$ cat src/rtl/instr_fetch.sv
`default_nettype none
// ============================================================================
//  Module      : instr_fetch
//  Description : Fetch stage ahead of the main control decoder. Owns the
//                program counter, issues one word fetch at a time over a
//                req/ack handshake, holds the fetched instruction under a
//                valid/ready handshake and selects the next PC (sequential,
//                branch or jump).
//  Revision    : 1.0 - initial release
// ============================================================================
module instr_fetch #(
  parameter logic [31:0] RESET_PC = 32'h0000_0000
) (
  input  logic        clk_i,
  input  logic        rst_ni,
  // instruction memory request side
  output logic        imem_req_o,
  output logic [31:0] imem_addr_o32,
  input  logic        imem_ack_i,
  input  logic [31:0] imem_rdata_i32,
  // held-instruction side towards the decoder / datapath
  output logic        instr_valid_o,
  input  logic        instr_ready_i,
  output logic [31:0] instr_o32,
  output logic [5:0]  op_o6,
  output logic [5:0]  funct_o6,
  output logic [31:0] pc_o32,
  output logic [31:0] pc_plus4_o32,
  // next-PC steering from the decoder for the held instruction
  input  logic        pc_j_i,
  input  logic        branch_taken_i
);

  // --------------------------------------------------------------------------
  // State encoding
  // --------------------------------------------------------------------------
  typedef enum logic [1:0] {
    IDLE  = 2'd0,
    FETCH = 2'd1,
    HOLD  = 2'd2
  } state_e;

  // The two low address bits are forced to zero so every fetch address is
  // word aligned even if the parameter is mis-set; all later targets derive
  // from aligned values and stay aligned by construction.
  localparam logic [31:0] RESET_PC_ALIGNED = {RESET_PC[31:2], 2'b00};

  state_e      state_q, state_d;
  logic [31:0] fetch_pc_q, fetch_pc_d;   // address of the next/current fetch
  logic [31:0] instr_q, instr_d;         // held instruction word
  logic [31:0] pc_q, pc_d;               // address of the held instruction

  logic [31:0] pc_plus4;
  logic [31:0] branch_offset;
  logic [31:0] branch_target;
  logic [31:0] jump_target;
  logic [31:0] next_pc;

  // --------------------------------------------------------------------------
  // Next-PC arithmetic, all modulo 2^32 (carry out of the adders is dropped)
  // --------------------------------------------------------------------------

  // Candidate targets derived from the held instruction and its address
  always_comb begin
    pc_plus4      = pc_q + 32'd4;
    branch_offset = {{14{instr_q[15]}}, instr_q[15:0], 2'b00};
    branch_target = pc_plus4 + branch_offset;
    jump_target   = {pc_plus4[31:28], instr_q[25:0], 2'b00};
  end

  // Target select: jump outranks a taken branch, otherwise fall through
  always_comb begin
    next_pc = pc_plus4;
    if (pc_j_i) begin
      next_pc = jump_target;
    end else if (branch_taken_i) begin
      next_pc = branch_target;
    end
  end

  // --------------------------------------------------------------------------
  // Control FSM
  // --------------------------------------------------------------------------

  // State register; reset abandons any outstanding fetch immediately
  always_ff @(posedge clk_i or negedge rst_ni) begin
    if (!rst_ni) begin
      state_q <= IDLE;
    end else begin
      state_q <= state_d;
    end
  end

  // Datapath registers: fetch address, held instruction and its PC
  always_ff @(posedge clk_i or negedge rst_ni) begin
    if (!rst_ni) begin
      fetch_pc_q <= RESET_PC_ALIGNED;
      instr_q    <= 32'd0;
      pc_q       <= 32'd0;
    end else begin
      fetch_pc_q <= fetch_pc_d;
      instr_q    <= instr_d;
      pc_q       <= pc_d;
    end
  end

  // Next-state and handshake outputs. The memory ack is looked at only in
  // FETCH, which is what makes a late ack from an abandoned request harmless.
  // The steering inputs only matter in HOLD when the consumer takes the word.
  always_comb begin
    state_d       = state_q;
    fetch_pc_d    = fetch_pc_q;
    instr_d       = instr_q;
    pc_d          = pc_q;
    imem_req_o    = 1'b0;
    instr_valid_o = 1'b0;

    case (state_q)
      IDLE: begin
        // single settling cycle after reset release
        state_d = FETCH;
      end

      FETCH: begin
        imem_req_o = 1'b1;
        if (imem_ack_i) begin
          instr_d = imem_rdata_i32;
          pc_d    = fetch_pc_q;
          state_d = HOLD;
        end
      end

      HOLD: begin
        instr_valid_o = 1'b1;
        if (instr_ready_i) begin
          fetch_pc_d = next_pc;
          state_d    = FETCH;
        end
      end

      default: begin
        state_d = IDLE;
      end
    endcase
  end

  // --------------------------------------------------------------------------
  // Output wiring
  // --------------------------------------------------------------------------

  // Address is registered, so it cannot move while a request is pending
  assign imem_addr_o32 = fetch_pc_q;
  assign instr_o32     = instr_q;
  assign op_o6         = instr_q[31:26];
  assign funct_o6      = instr_q[5:0];
  assign pc_o32        = pc_q;
  assign pc_plus4_o32  = pc_plus4;

endmodule
`default_nettype wire

$ cat config.mk
export PLATFORM = ihp-sg13g2
export DESIGN_NAME = instr_fetch
export DESIGN_NICKNAME = d
export VERILOG_FILES = /design/src/rtl/instr_fetch.sv
export SDC_FILE = /design/constraint.sdc
export NUM_CORES = 1
export LEC_CHECK = 0
export ABC_AREA = 1
export BUFFER_PORTS_ARGS = -buffer_cell sg13g2_buf_2
export CELL_PAD_IN_SITES_DETAIL_PLACEMENT = 0
export CELL_PAD_IN_SITES_GLOBAL_PLACEMENT = 1
export CORE_AREA = 20 20 183 186
export CTS_CLUSTER_SIZE = 8
export DETAILED_ROUTE_END_ITERATION = 6
export DIE_AREA = 0 0 203 206
export HOLD_SLACK_MARGIN = 0.06
export PLACE_DENSITY_LB_ADDON = 0.2
export SETUP_SLACK_MARGIN = 0.5
export SYNTH_ARGS = -nofsm -noshare
export SYNTH_HDL_FRONTEND = slang
export SYNTH_SLANG_ARGS = --single-unit
export TNS_END_PERCENT = 50
$ cat constraint.sdc
create_clock -name clk_i -period 4.4 [get_ports clk_i]
set_clock_uncertainty 0.05 [all_clocks]
set_input_delay 0.44 -clock clk_i [delete_from_list [all_inputs] [get_ports clk_i]]
set_output_delay 0.44 -clock clk_i [all_outputs]
set_load 0.1 [all_outputs]
# ---- Word level (Yosys, flattened, before mapping)
# Cells that the tools add are included.
dict set report totals {
  wordCells 21
  in_bits 38
  ff_bits 98
}
dict set report op_classes {
  n_eq_ne 4
  addsub 2
  n_mux 7
  reduce_logical 4
}
# operator count
set op_table {}
lappend op_table {{32-bit 2-to-1 mux} 2}
lappend op_table {{32-bit by 3-bit adder with 32-bit output, second input constant} 1}
lappend op_table {{32-bit adder} 1}
lappend op_table {{2-bit one-hot mux with 3 select lines} 1}
lappend op_table {{2-bit AND reduction} 3}
lappend op_table {{2-bit 2-to-1 mux} 2}
lappend op_table {{2-bit inequality test, second input constant} 2}
lappend op_table {{2-bit by 1-bit equality test with 1-bit output, second input constant} 1}
lappend op_table {{2-bit equality test, second input constant} 1}
lappend op_table {{2-bit zero test} 1}
lappend op_table {{1-bit 2-to-1 mux} 2}

# ---- Logic depth before layout (Yosys ltp)
# Gate-level depths: netlist of the first run.
dict set report depth {
  ltp_word 4
  ltp_mapped 37
}

# ---- Worst setup path before layout of the first run
# No wires, ideal clock.
dict set report synth_timing {
  path_kind {flip-flop to flip-flop}
  startpoint {reg pc_q[2] (netlist: pc_o32[2])}
  endpoint {reg fetch_pc_q[31] (netlist: imem_addr_o32[31])}
  setup_time_ns 0.120
  arrival_time_ns 4.229
  path_stages_with_launch 28
  t_required_ns 4.230
  path_buffers 1
  path_slack_ns 0.002
  path_cell_list {dfrbpq_1 > buf_8 > nand3_1 > nor2_2 > nand3_1 > nor2_2 > nand2_2 > nor2b_2 > nand4_1 > nor2b_2 > nand2_2 > nor2b_2 > nand3_1 > nor3_2 > nand3_1 > nor3_2 > nand3_1 > nand2b_1 > xnor2_1 > xnor2_1 > nand3_1 > nand2_2 > nand2_2 > nand2_2 > nand3_1 > nand2_1 > nand3_1 > nand2_1}
}
dict set report synth_via {
  elab_chain_len 4
}
# element line_no
set synth_rtl {}
lappend synth_rtl {{start, declared} 51} ;# logic [31:0] pc_q, pc_d;
lappend synth_rtl {{start signal, assigned} 103} ;# pc_q <= pc_d;
lappend synth_rtl {{32-bit by 3-bit adder with 32-bit output} 65} ;# pc_plus4 = pc_q + 32'd4;
lappend synth_rtl {{via pc_plus4_o32[28]} 28} ;# output logic [31:0] pc_plus4_o32,
lappend synth_rtl {{32-bit adder} 67} ;# branch_target = pc_plus4 + branch_offset;
lappend synth_rtl {{32-bit 2-to-1 mux} 76} ;# end else if (branch_taken_i) begin
lappend synth_rtl {{32-bit 2-to-1 mux} 74} ;# if (pc_j_i) begin
lappend synth_rtl {{end signal, assigned} 101} ;# fetch_pc_q <= fetch_pc_d;
lappend synth_rtl {{end, declared} 49} ;# logic [31:0] fetch_pc_q, fetch_pc_d;
# The timed path passes the listed nets, and every way through them passes these cells.
# A chain may end at the register's enable or synchronous reset.

# ---- Final worst setup path of the first run
dict set report layout_timing {
  startpoint {reg pc_q[3] (netlist: pc_o32[3])}
  endpoint {out pc_plus4_o32[31]}
}
dict set report layout_via {
  elab_chain_len 1
}
# element line_no
set layout_rtl {}
lappend layout_rtl {{32-bit by 3-bit adder with 32-bit output} 65}
lappend layout_rtl {{end, declared} 28}
# Every way passes these cells.

==> reports/qor.csv, run 1 <==
stage,metric,value,unit
synth,most frequent cell after synthesis,nand2_1,
critical_path,CP arrival,3.20,ns
power,Sequential Power Share,28.6,%
floorplanning,core footprint,26400,um^2
clocking,clock-pin slew on the worst setup and hold paths,0.03,ns
grt,largest net degree at the start of global routing,17,
synth,largest cells by area after synthesis,"dfrbpq_1, nand2_1, nor2_1, o21ai_1, inv_1",
synth,syn_nets,804,
sta,FMAX,271,MHz
synth,Ys Warns,1,
detailed_routing,wire length on Metal2,13.6,mm
clocking,CTS Hold Bufs,0,
sta,fin crit period,3.69,ns
critical_path,Setup CP Type,register to output pin,
floorplanning,DIE HEIGHT,206,um
critical_path,CP Data Required Time,3.91,ns
critical_path,CP Launch Type,register,
power,Cell Int Power,3.25,mW
grt,first-pass GRT wire length,39.8,mm
sta,max-fanout violation count,1,
floorplanning,die area,41800,um^2
critical_path,r2r startpoint,pc_o32[3]$_DFFE_PN0P_,
detailed_routing,DRT iter0 DRCs,221,
clocking,clk sinks,98,
synth,Cell variety after synth,28,
synth,register bit total from synthesis,98,
finish,final instance area,13200,um^2
detailed_routing,antenna-violating nets left,0,
finish,nets,1030,
power,total leakage power,888,nW
detailed_routing,1st-pass router iterations,5,
finish,Fillers,1646,
floorplanning,Tapcells,0,
floorplanning,cell row count,43,
synth,Post-Syn Area,10600,um^2
sta,TNS Setup,0,ns
detailed_routing,vias,5686,
placed_design,Post-DP Area,12200,um^2
detailed_routing,vias per std cell,5.66,
power,VDD IR max,6.03,mV
critical_path,Critical Path End Type,output pin,
clocking,Num CTS Buffers,17,
min_path,Hold EP,imem_addr_o32[31]$_DFFE_PN0P_,
sta,unrepaired setup endpoints after global routing,yes,
min_path,Min-Delay Path Depth,2,
synth,synthesized instance count,766,
finish,area grow syn2layout,24.4,%
flow_run,max_cap viols,0,
detailed_routing,final WL,26.3,mm
critical_path,worst-path fanout max,5,
min_path,worst min path class,register to register,
sta,crit share post-route,84.0,%
finish,share of layout cells above drive strength 1,21.9,%
clocking,Worst-Skew Late Latency,0.30,ns
synth,Yosys top cell by area,dfrbpq_1,
detailed_routing,Avg WL per Cell,26.2,um
detailed_routing,Residual DRC,0,
min_path,hold_sp,imem_addr_o32[31]$_DFFE_PN0P_,
synth,top cell type's share of synthesized area,45.2,%
grt,GR Util All Layers,8.29,%
floorplanning,I/O Pins,180,
sta,Max Transition Viols Final,0,
power,Comb pwr share,59.5,%
placed_design,Detailed Place HPWL,21.5,mm
floorplanning,initial core utilization,40.2,%
clocking,CTS Buffer Depth,2,
sta,Final Hold Violating Endpoints,0,
synth,syn_area_per_cell,13.9,um^2
power,total power,7.01,mW
finish,Inserted Diodes,0,
detailed_routing,Metal4 wire len,441,um
grt,total gr overflow,0,
sta,Final Setup Violations,0,
grt,vias in the first global route,5814,
critical_path,Setup crit start,pc_o32[3]$_DFFE_PN0P_,
run_status,run status,"finished, violations left",
sta,Slew headroom,88.9,%
critical_path,reg2reg setup slack,0.81,ns
placed_design,gpl congestion,0.544,
floorplanning,chip width,203,um
detailed_routing,Metal3 wirelength from detailed routing,12.3,mm
critical_path,FF-to-FF End,imem_addr_o32[31]$_DFFE_PN0P_,
placed_design,port bufs,179,
power,Switch Pwr,3.76,mW
synth,post-synthesis sequential area ratio,45.2,%
run_status,failing checks,max-fanout violations,
clocking,CTS H-Tree Depth,4,
sta,worst slew pin tran,0.279,ns
synth,"Top FF cell, synth",dfrbpq_1,
power,Clock Power Share,12.0,%
critical_path,Worst Reg-to-Reg Cells,26,
clocking,CTS tree,done,
synth,Synth top cells by count,"nand2_1, inv_1, dfrbpq_1",
power,Sw Ratio,53.6,%
clocking,Root Buffer Master,buf_8,
grt,initial antenna violation count,0,
power,pwr dens,530,nW/um^2
-- power groups by stage --
| stage | Combinational (mW) | Sequential, mW | Clock [mW] |
|---|---|---|---|
| 3_5_place_dp | 4.16 | 2.02 | 0 |
| 2_1_floorplan | 2.02 | 3.34 | 0 |
| 3_3_place_gp | 4.13 | 2.01 | 0 |
| 4_1_cts | 4.18 | 2.01 | 0.857 |
| 5_1_grt | 4.43 | 2.05 | 0.889 |
| 6_report | 4.17 | 2.00 | 0.839 |
-- how the worst max path moves through the flow --
stage                                    endpoint  slack (ns)  cells after the start
floorplan           imem_addr_o32[31]$_DFFE_PN0P_        0.21                     27
global placement                 pc_plus4_o32[30]        0.82                     19
detailed placement  imem_addr_o32[31]$_DFFE_PN0P_        0.70                     26
CTS                              pc_plus4_o32[31]        0.43                     21
global route                     pc_plus4_o32[31]        0.45                     21
finish                           pc_plus4_o32[31]        0.71                     21
-- cell type report --
cell class,instances,area (um^2),area share [%]
multi-input combinational,518,4830,36.5
sequential,98,4810,36.3
timing repair buffer,254,2200,16.6
clock buffer,17,749,5.66
inverter,103,566,4.28
clock inverter,14,76.2,0.576
-- cells in the final DEF, fill, tap and decap left out, types with 10 or more instances in the layout --
master,Yosys,routed
inv_1,101,114
buf_1,40,75
and2_1,10,10
buf_2,0,176
o21ai_1,64,64
nand2b_1,12,11
xnor2_1,28,28
buf_16,0,16
mux2_1,14,14
a22oi_1,24,24
nand3_1,36,36
dfrbpq_1,98,95
nand4_1,10,10
nor2_1,82,82
nand2_1,130,129
a21oi_1,55,55
-- sequential cells by signal, indices dropped and copies added (netlist names) --
register	count
pc_o32	32
instr_o32	32
imem_addr_o32	32
state_q	2
-- per-stage QoR --
| step | utilization, % | cells | hold WS, ns | setup slack [ns] |
|---|---|---|---|---|
| floorplan | - | 766 | 0.230 | 0.208 |
| global placement | 46.2 | 954 | 0.242 | 0.824 |
| detailed placement | 46.2 | 954 | 0.249 | 0.700 |
| CTS | 49.4 | 986 | 0.231 | 0.427 |
| global route | 50.0 | 1004 | 0.247 | 0.447 |
| finish | 50.0 | 1004 | 0.252 | 0.706 |
-- cells by family after synthesis --
logic type,Yosys count,synth area share [%]
and+or+nand+nor,313,23.8
AOI/OAI and AO/OA,154,14.1
buffers and inverters,150,9.51
DFF,98,45.2
xor gates and xnor gates,37,5.05
muxes,14,2.39
-- routing by layer --
layer   global-route usage (%)  up-vias  share of wire, %
Metal1                       -     3006                 -
Metal2                    19.8     2579                52
Metal3                    14.0      101                47
Metal4                       0        0               1.7
Metal5                       0        -                 0
-- worst max-delay path: stages, from the launching register on --
cell and delay (ns):
dfrbpq_2 0.21, nand3_1 0.18, nor2_2 0.11, nand3_1 0.13
nor2_2 0.08, nand2_2 0.07, nor2b_2 0.08, nand4_1 0.17
nor2b_2 0.11, nand2_2 0.08, nor2b_2 0.09, nand3_1 0.19
nor3_2 0.19, nand3_1 0.21, nor3_2 0.18, nand3_1 0.16
nand2b_2 0.17, nor3_2 0.15, nand2_2 0.07, xor2_1 0.12
inv_2 0.06, buf_8 0.11
-- what timing repair did --
| item | 4_1_cts | 5_1_grt |
|---|---|---|
| setup endpoints to repair | 2 | 9 |
| resized for setup | 1 | 7 |
| setup buffers | 1 | 18 |
| pin swaps | 0 | 7 |
No activity file was read; power rests on OpenSTA's default activity.
==> run 2, diff against run 1 <==
--- a/config.mk
+++ b/config.mk
@@ -9,10 +9,10 @@
 export BUFFER_PORTS_ARGS = -buffer_cell sg13g2_buf_2
 export CELL_PAD_IN_SITES_DETAIL_PLACEMENT = 0
 export CELL_PAD_IN_SITES_GLOBAL_PLACEMENT = 1
-export CORE_AREA = 20 20 183 186
+export CORE_AREA = 20 20 191 194
 export CTS_CLUSTER_SIZE = 8
 export DETAILED_ROUTE_END_ITERATION = 6
-export DIE_AREA = 0 0 203 206
+export DIE_AREA = 0 0 211 214
 export HOLD_SLACK_MARGIN = 0.06
 export PLACE_DENSITY_LB_ADDON = 0.2
 export SETUP_SLACK_MARGIN = 0.5
==> constraint.sdc (replaced) <==
create_clock -name clk_i -period 3.1 [get_ports clk_i]
set_clock_uncertainty 0.05 [all_clocks]
set_input_delay 0.31 -clock clk_i [delete_from_list [all_inputs] [get_ports clk_i]]
set_output_delay 0.31 -clock clk_i [all_outputs]
set_load 0.1 [all_outputs]
==> reports/qor.csv, run 2 (synthesized netlist as in run 1, its figures left out) <==
stage,metric,value,unit
finish,final instance area,15300,um^2
floorplanning,DIE HEIGHT,214,um
sta,fin crit period,3.32,ns
detailed_routing,Avg WL per Cell,24.8,um
sta,FMAX,301,MHz
critical_path,CP arrival,3.46,ns
finish,Fillers,1700,
floorplanning,I/O Pins,180,
floorplanning,cell row count,45,
power,VDD IR max,13.9,mV
detailed_routing,final WL,29.2,mm
clocking,Num CTS Buffers,17,
power,pwr dens,731,nW/um^2
critical_path,worst-path fanout max,4,
critical_path,CP Data Required Time,3.24,ns
min_path,hold_sp,imem_rdata_i32[14],
floorplanning,core footprint,29000,um^2
detailed_routing,vias,6260,
floorplanning,initial core utilization,36.7,%
floorplanning,die area,45200,um^2
clocking,Root Buffer Master,buf_8,
sta,max-fanout violation count,1,
min_path,worst min path class,input port to register,
placed_design,Detailed Place HPWL,21.9,mm
clocking,CTS tree,done,
finish,"commonest non-fill, non-tap cell in the layout",buf_1,
finish,Inserted Diodes,0,
detailed_routing,antenna-violating nets left,0,
finish,Multi-input gate area,5000,um^2
detailed_routing,1st-pass router iterations,5,
finish,area grow syn2layout,43.6,%
sta,TNS Setup,-1.05,ns
placed_design,Post-DP Area,12700,um^2
finish,nets,1202,
min_path,Min-Delay Path Depth,3,
sta,unrepaired setup endpoints after global routing,yes,
sta,Final Setup Violations,13,
run_status,run status,"finished, violations left",
sta,Max Transition Viols Final,0,
detailed_routing,Residual DRC,0,
grt,initial antenna violation count,0,
sta,Hold WS,0.130,ns
grt,vias in the first global route,6365,
floorplanning,Tapcells,0,
grt,total gr overflow,0,
finish,"commonest cells after routing, fill and taps aside","buf_1, buf_2, inv_1, nand2_1, dfrbpq_1",
finish,share of layout cells above drive strength 1,25.4,%
clocking,CTS Buffer Depth,2,
sta,worst slew pin tran,0.285,ns
clocking,clock-pin slew on the worst setup and hold paths,0.03,ns
finish,Seq. cell area,4810,um^2
critical_path,Worst Reg-to-Reg Cells,40,
clocking,Worst-Skew Late Latency,0.32,ns
power,total leakage power,962,nW
min_path,Hold EP,instr_o32[14]$_DFFE_PN0P_,
detailed_routing,vias per std cell,5.32,
flow_run,max_cap viols,0,
critical_path,Worst path slowest cell,dfrbpq_2,
sta,Final Hold Violating Endpoints,0,
critical_path,most frequent cell on the critical path,buf_1,
finish,Layout Utilization,52.7,%
grt,first-pass GRT wire length,43.8,mm
critical_path,FF-to-FF End,imem_addr_o32[10]$_DFFE_PN0P_,
critical_path,Setup CP Type,register to register,
placed_design,port bufs,179,
critical_path,Slowest Stage Delay on Critical Path,0.19,ns
grt,GR Util All Layers,8.55,%
detailed_routing,DRT iter0 DRCs,319,
clocking,CTS H-Tree Depth,4,
clocking,clk sinks,98,
sta,Slew headroom,88.6,%
critical_path,reg2reg setup slack,-0.22,ns
grt,largest net degree at the start of global routing,17,
placed_design,gpl congestion,0.543,
critical_path,Setup crit start,pc_o32[4]$_DFFE_PN0P_,
critical_path,CP Launch Type,register,
critical_path,r2r startpoint,pc_o32[4]$_DFFE_PN0P_,
run_status,failing checks,"max-fanout violations, negative setup slack",
floorplanning,chip width,211,um
sta,Final WS setup,-0.220,ns
critical_path,Critical Path End Type,register,
sta,crit share post-route,107,%
power,total power,11.2,mW
run 2: changes by cell type in the layout (fill, tap and decap cells not counted), sizes merged:
cell	delta
dlygate4sd3	+9
buf	+164
run 2: routing by layer:
| layer | routed length (um) | track usage [%] | vias to the layer above |
|---|---|---|---|
| Metal1 | - | - | 3350 |
| Metal2 | 15600 | 21.1 | 2793 |
| Metal3 | 12800 | 13.7 | 117 |
| Metal4 | 800 | 0.239 | 0 |
| Metal5 | 0 | 0 | - |
run 2: what timing repair did:
action,in CTS,in global routing
gates resized for setup,60,39
hold buffers,0,9
hold endpoints to repair,0,9
setup buffers,127,26
pin swaps,23,34
setup endpoints to repair,25,35
run 2: metrics by stage:
stage               cells  setup WS [ns]
global placement      983         0.0123
floorplan             766          -1.09
global route         1177         -0.404
detailed placement    983        -0.0859
finish               1177         -0.220
CTS                  1142        -0.0280
run 2: report_power, final:
| group | internal [mW] | switching, mW |
|---|---|---|
| registers | 2.52 | 0.315 |
| clock network | 0.792 | 0.414 |
| logic | 2.13 | 4.99 |
| total | 5.45 | 5.72 |
run 2: cell type report:
| class | instances | area share [%] |
|---|---|---|
| Inverter | 103 | 3.73 |
| Timing Repair Buffer | 426 | 26.6 |
| Clock buffer | 18 | 4.96 |
| Multi-Input combinational cell | 518 | 32.7 |
| Clock inverter | 14 | 0.499 |
| Sequential cell | 98 | 31.5 |
run 2: how the worst max path moves through the flow:
stage / cells after the start / endpoint / slack, ns
final: 40 / imem_addr_o32[10]$_DFFE_PN0P_ / -0.22
after global routing: 36 / imem_addr_o32[30]$_DFFE_PN0P_ / -0.40
after CTS: 21 / pc_plus4_o32[31] / -0.03
after detailed placement: 20 / pc_plus4_o32[30] / -0.09
after global placement: 25 / imem_addr_o32[31]$_DFFE_PN0P_ / 0.01
after floorplan: 27 / imem_addr_o32[31]$_DFFE_PN0P_ / -1.09
run 2: critical path: cells and delay by family, from the launching register on:
kind / cells / cell delay (ns)
AO/OA/AOI/OAI: 2 / 0.15
XOR/XNOR: 1 / 0.10
buffers and inverters: 29 / 1.94
flip-flops: 1 / 0.19
AND/OR/NAND/NOR: 8 / 0.78
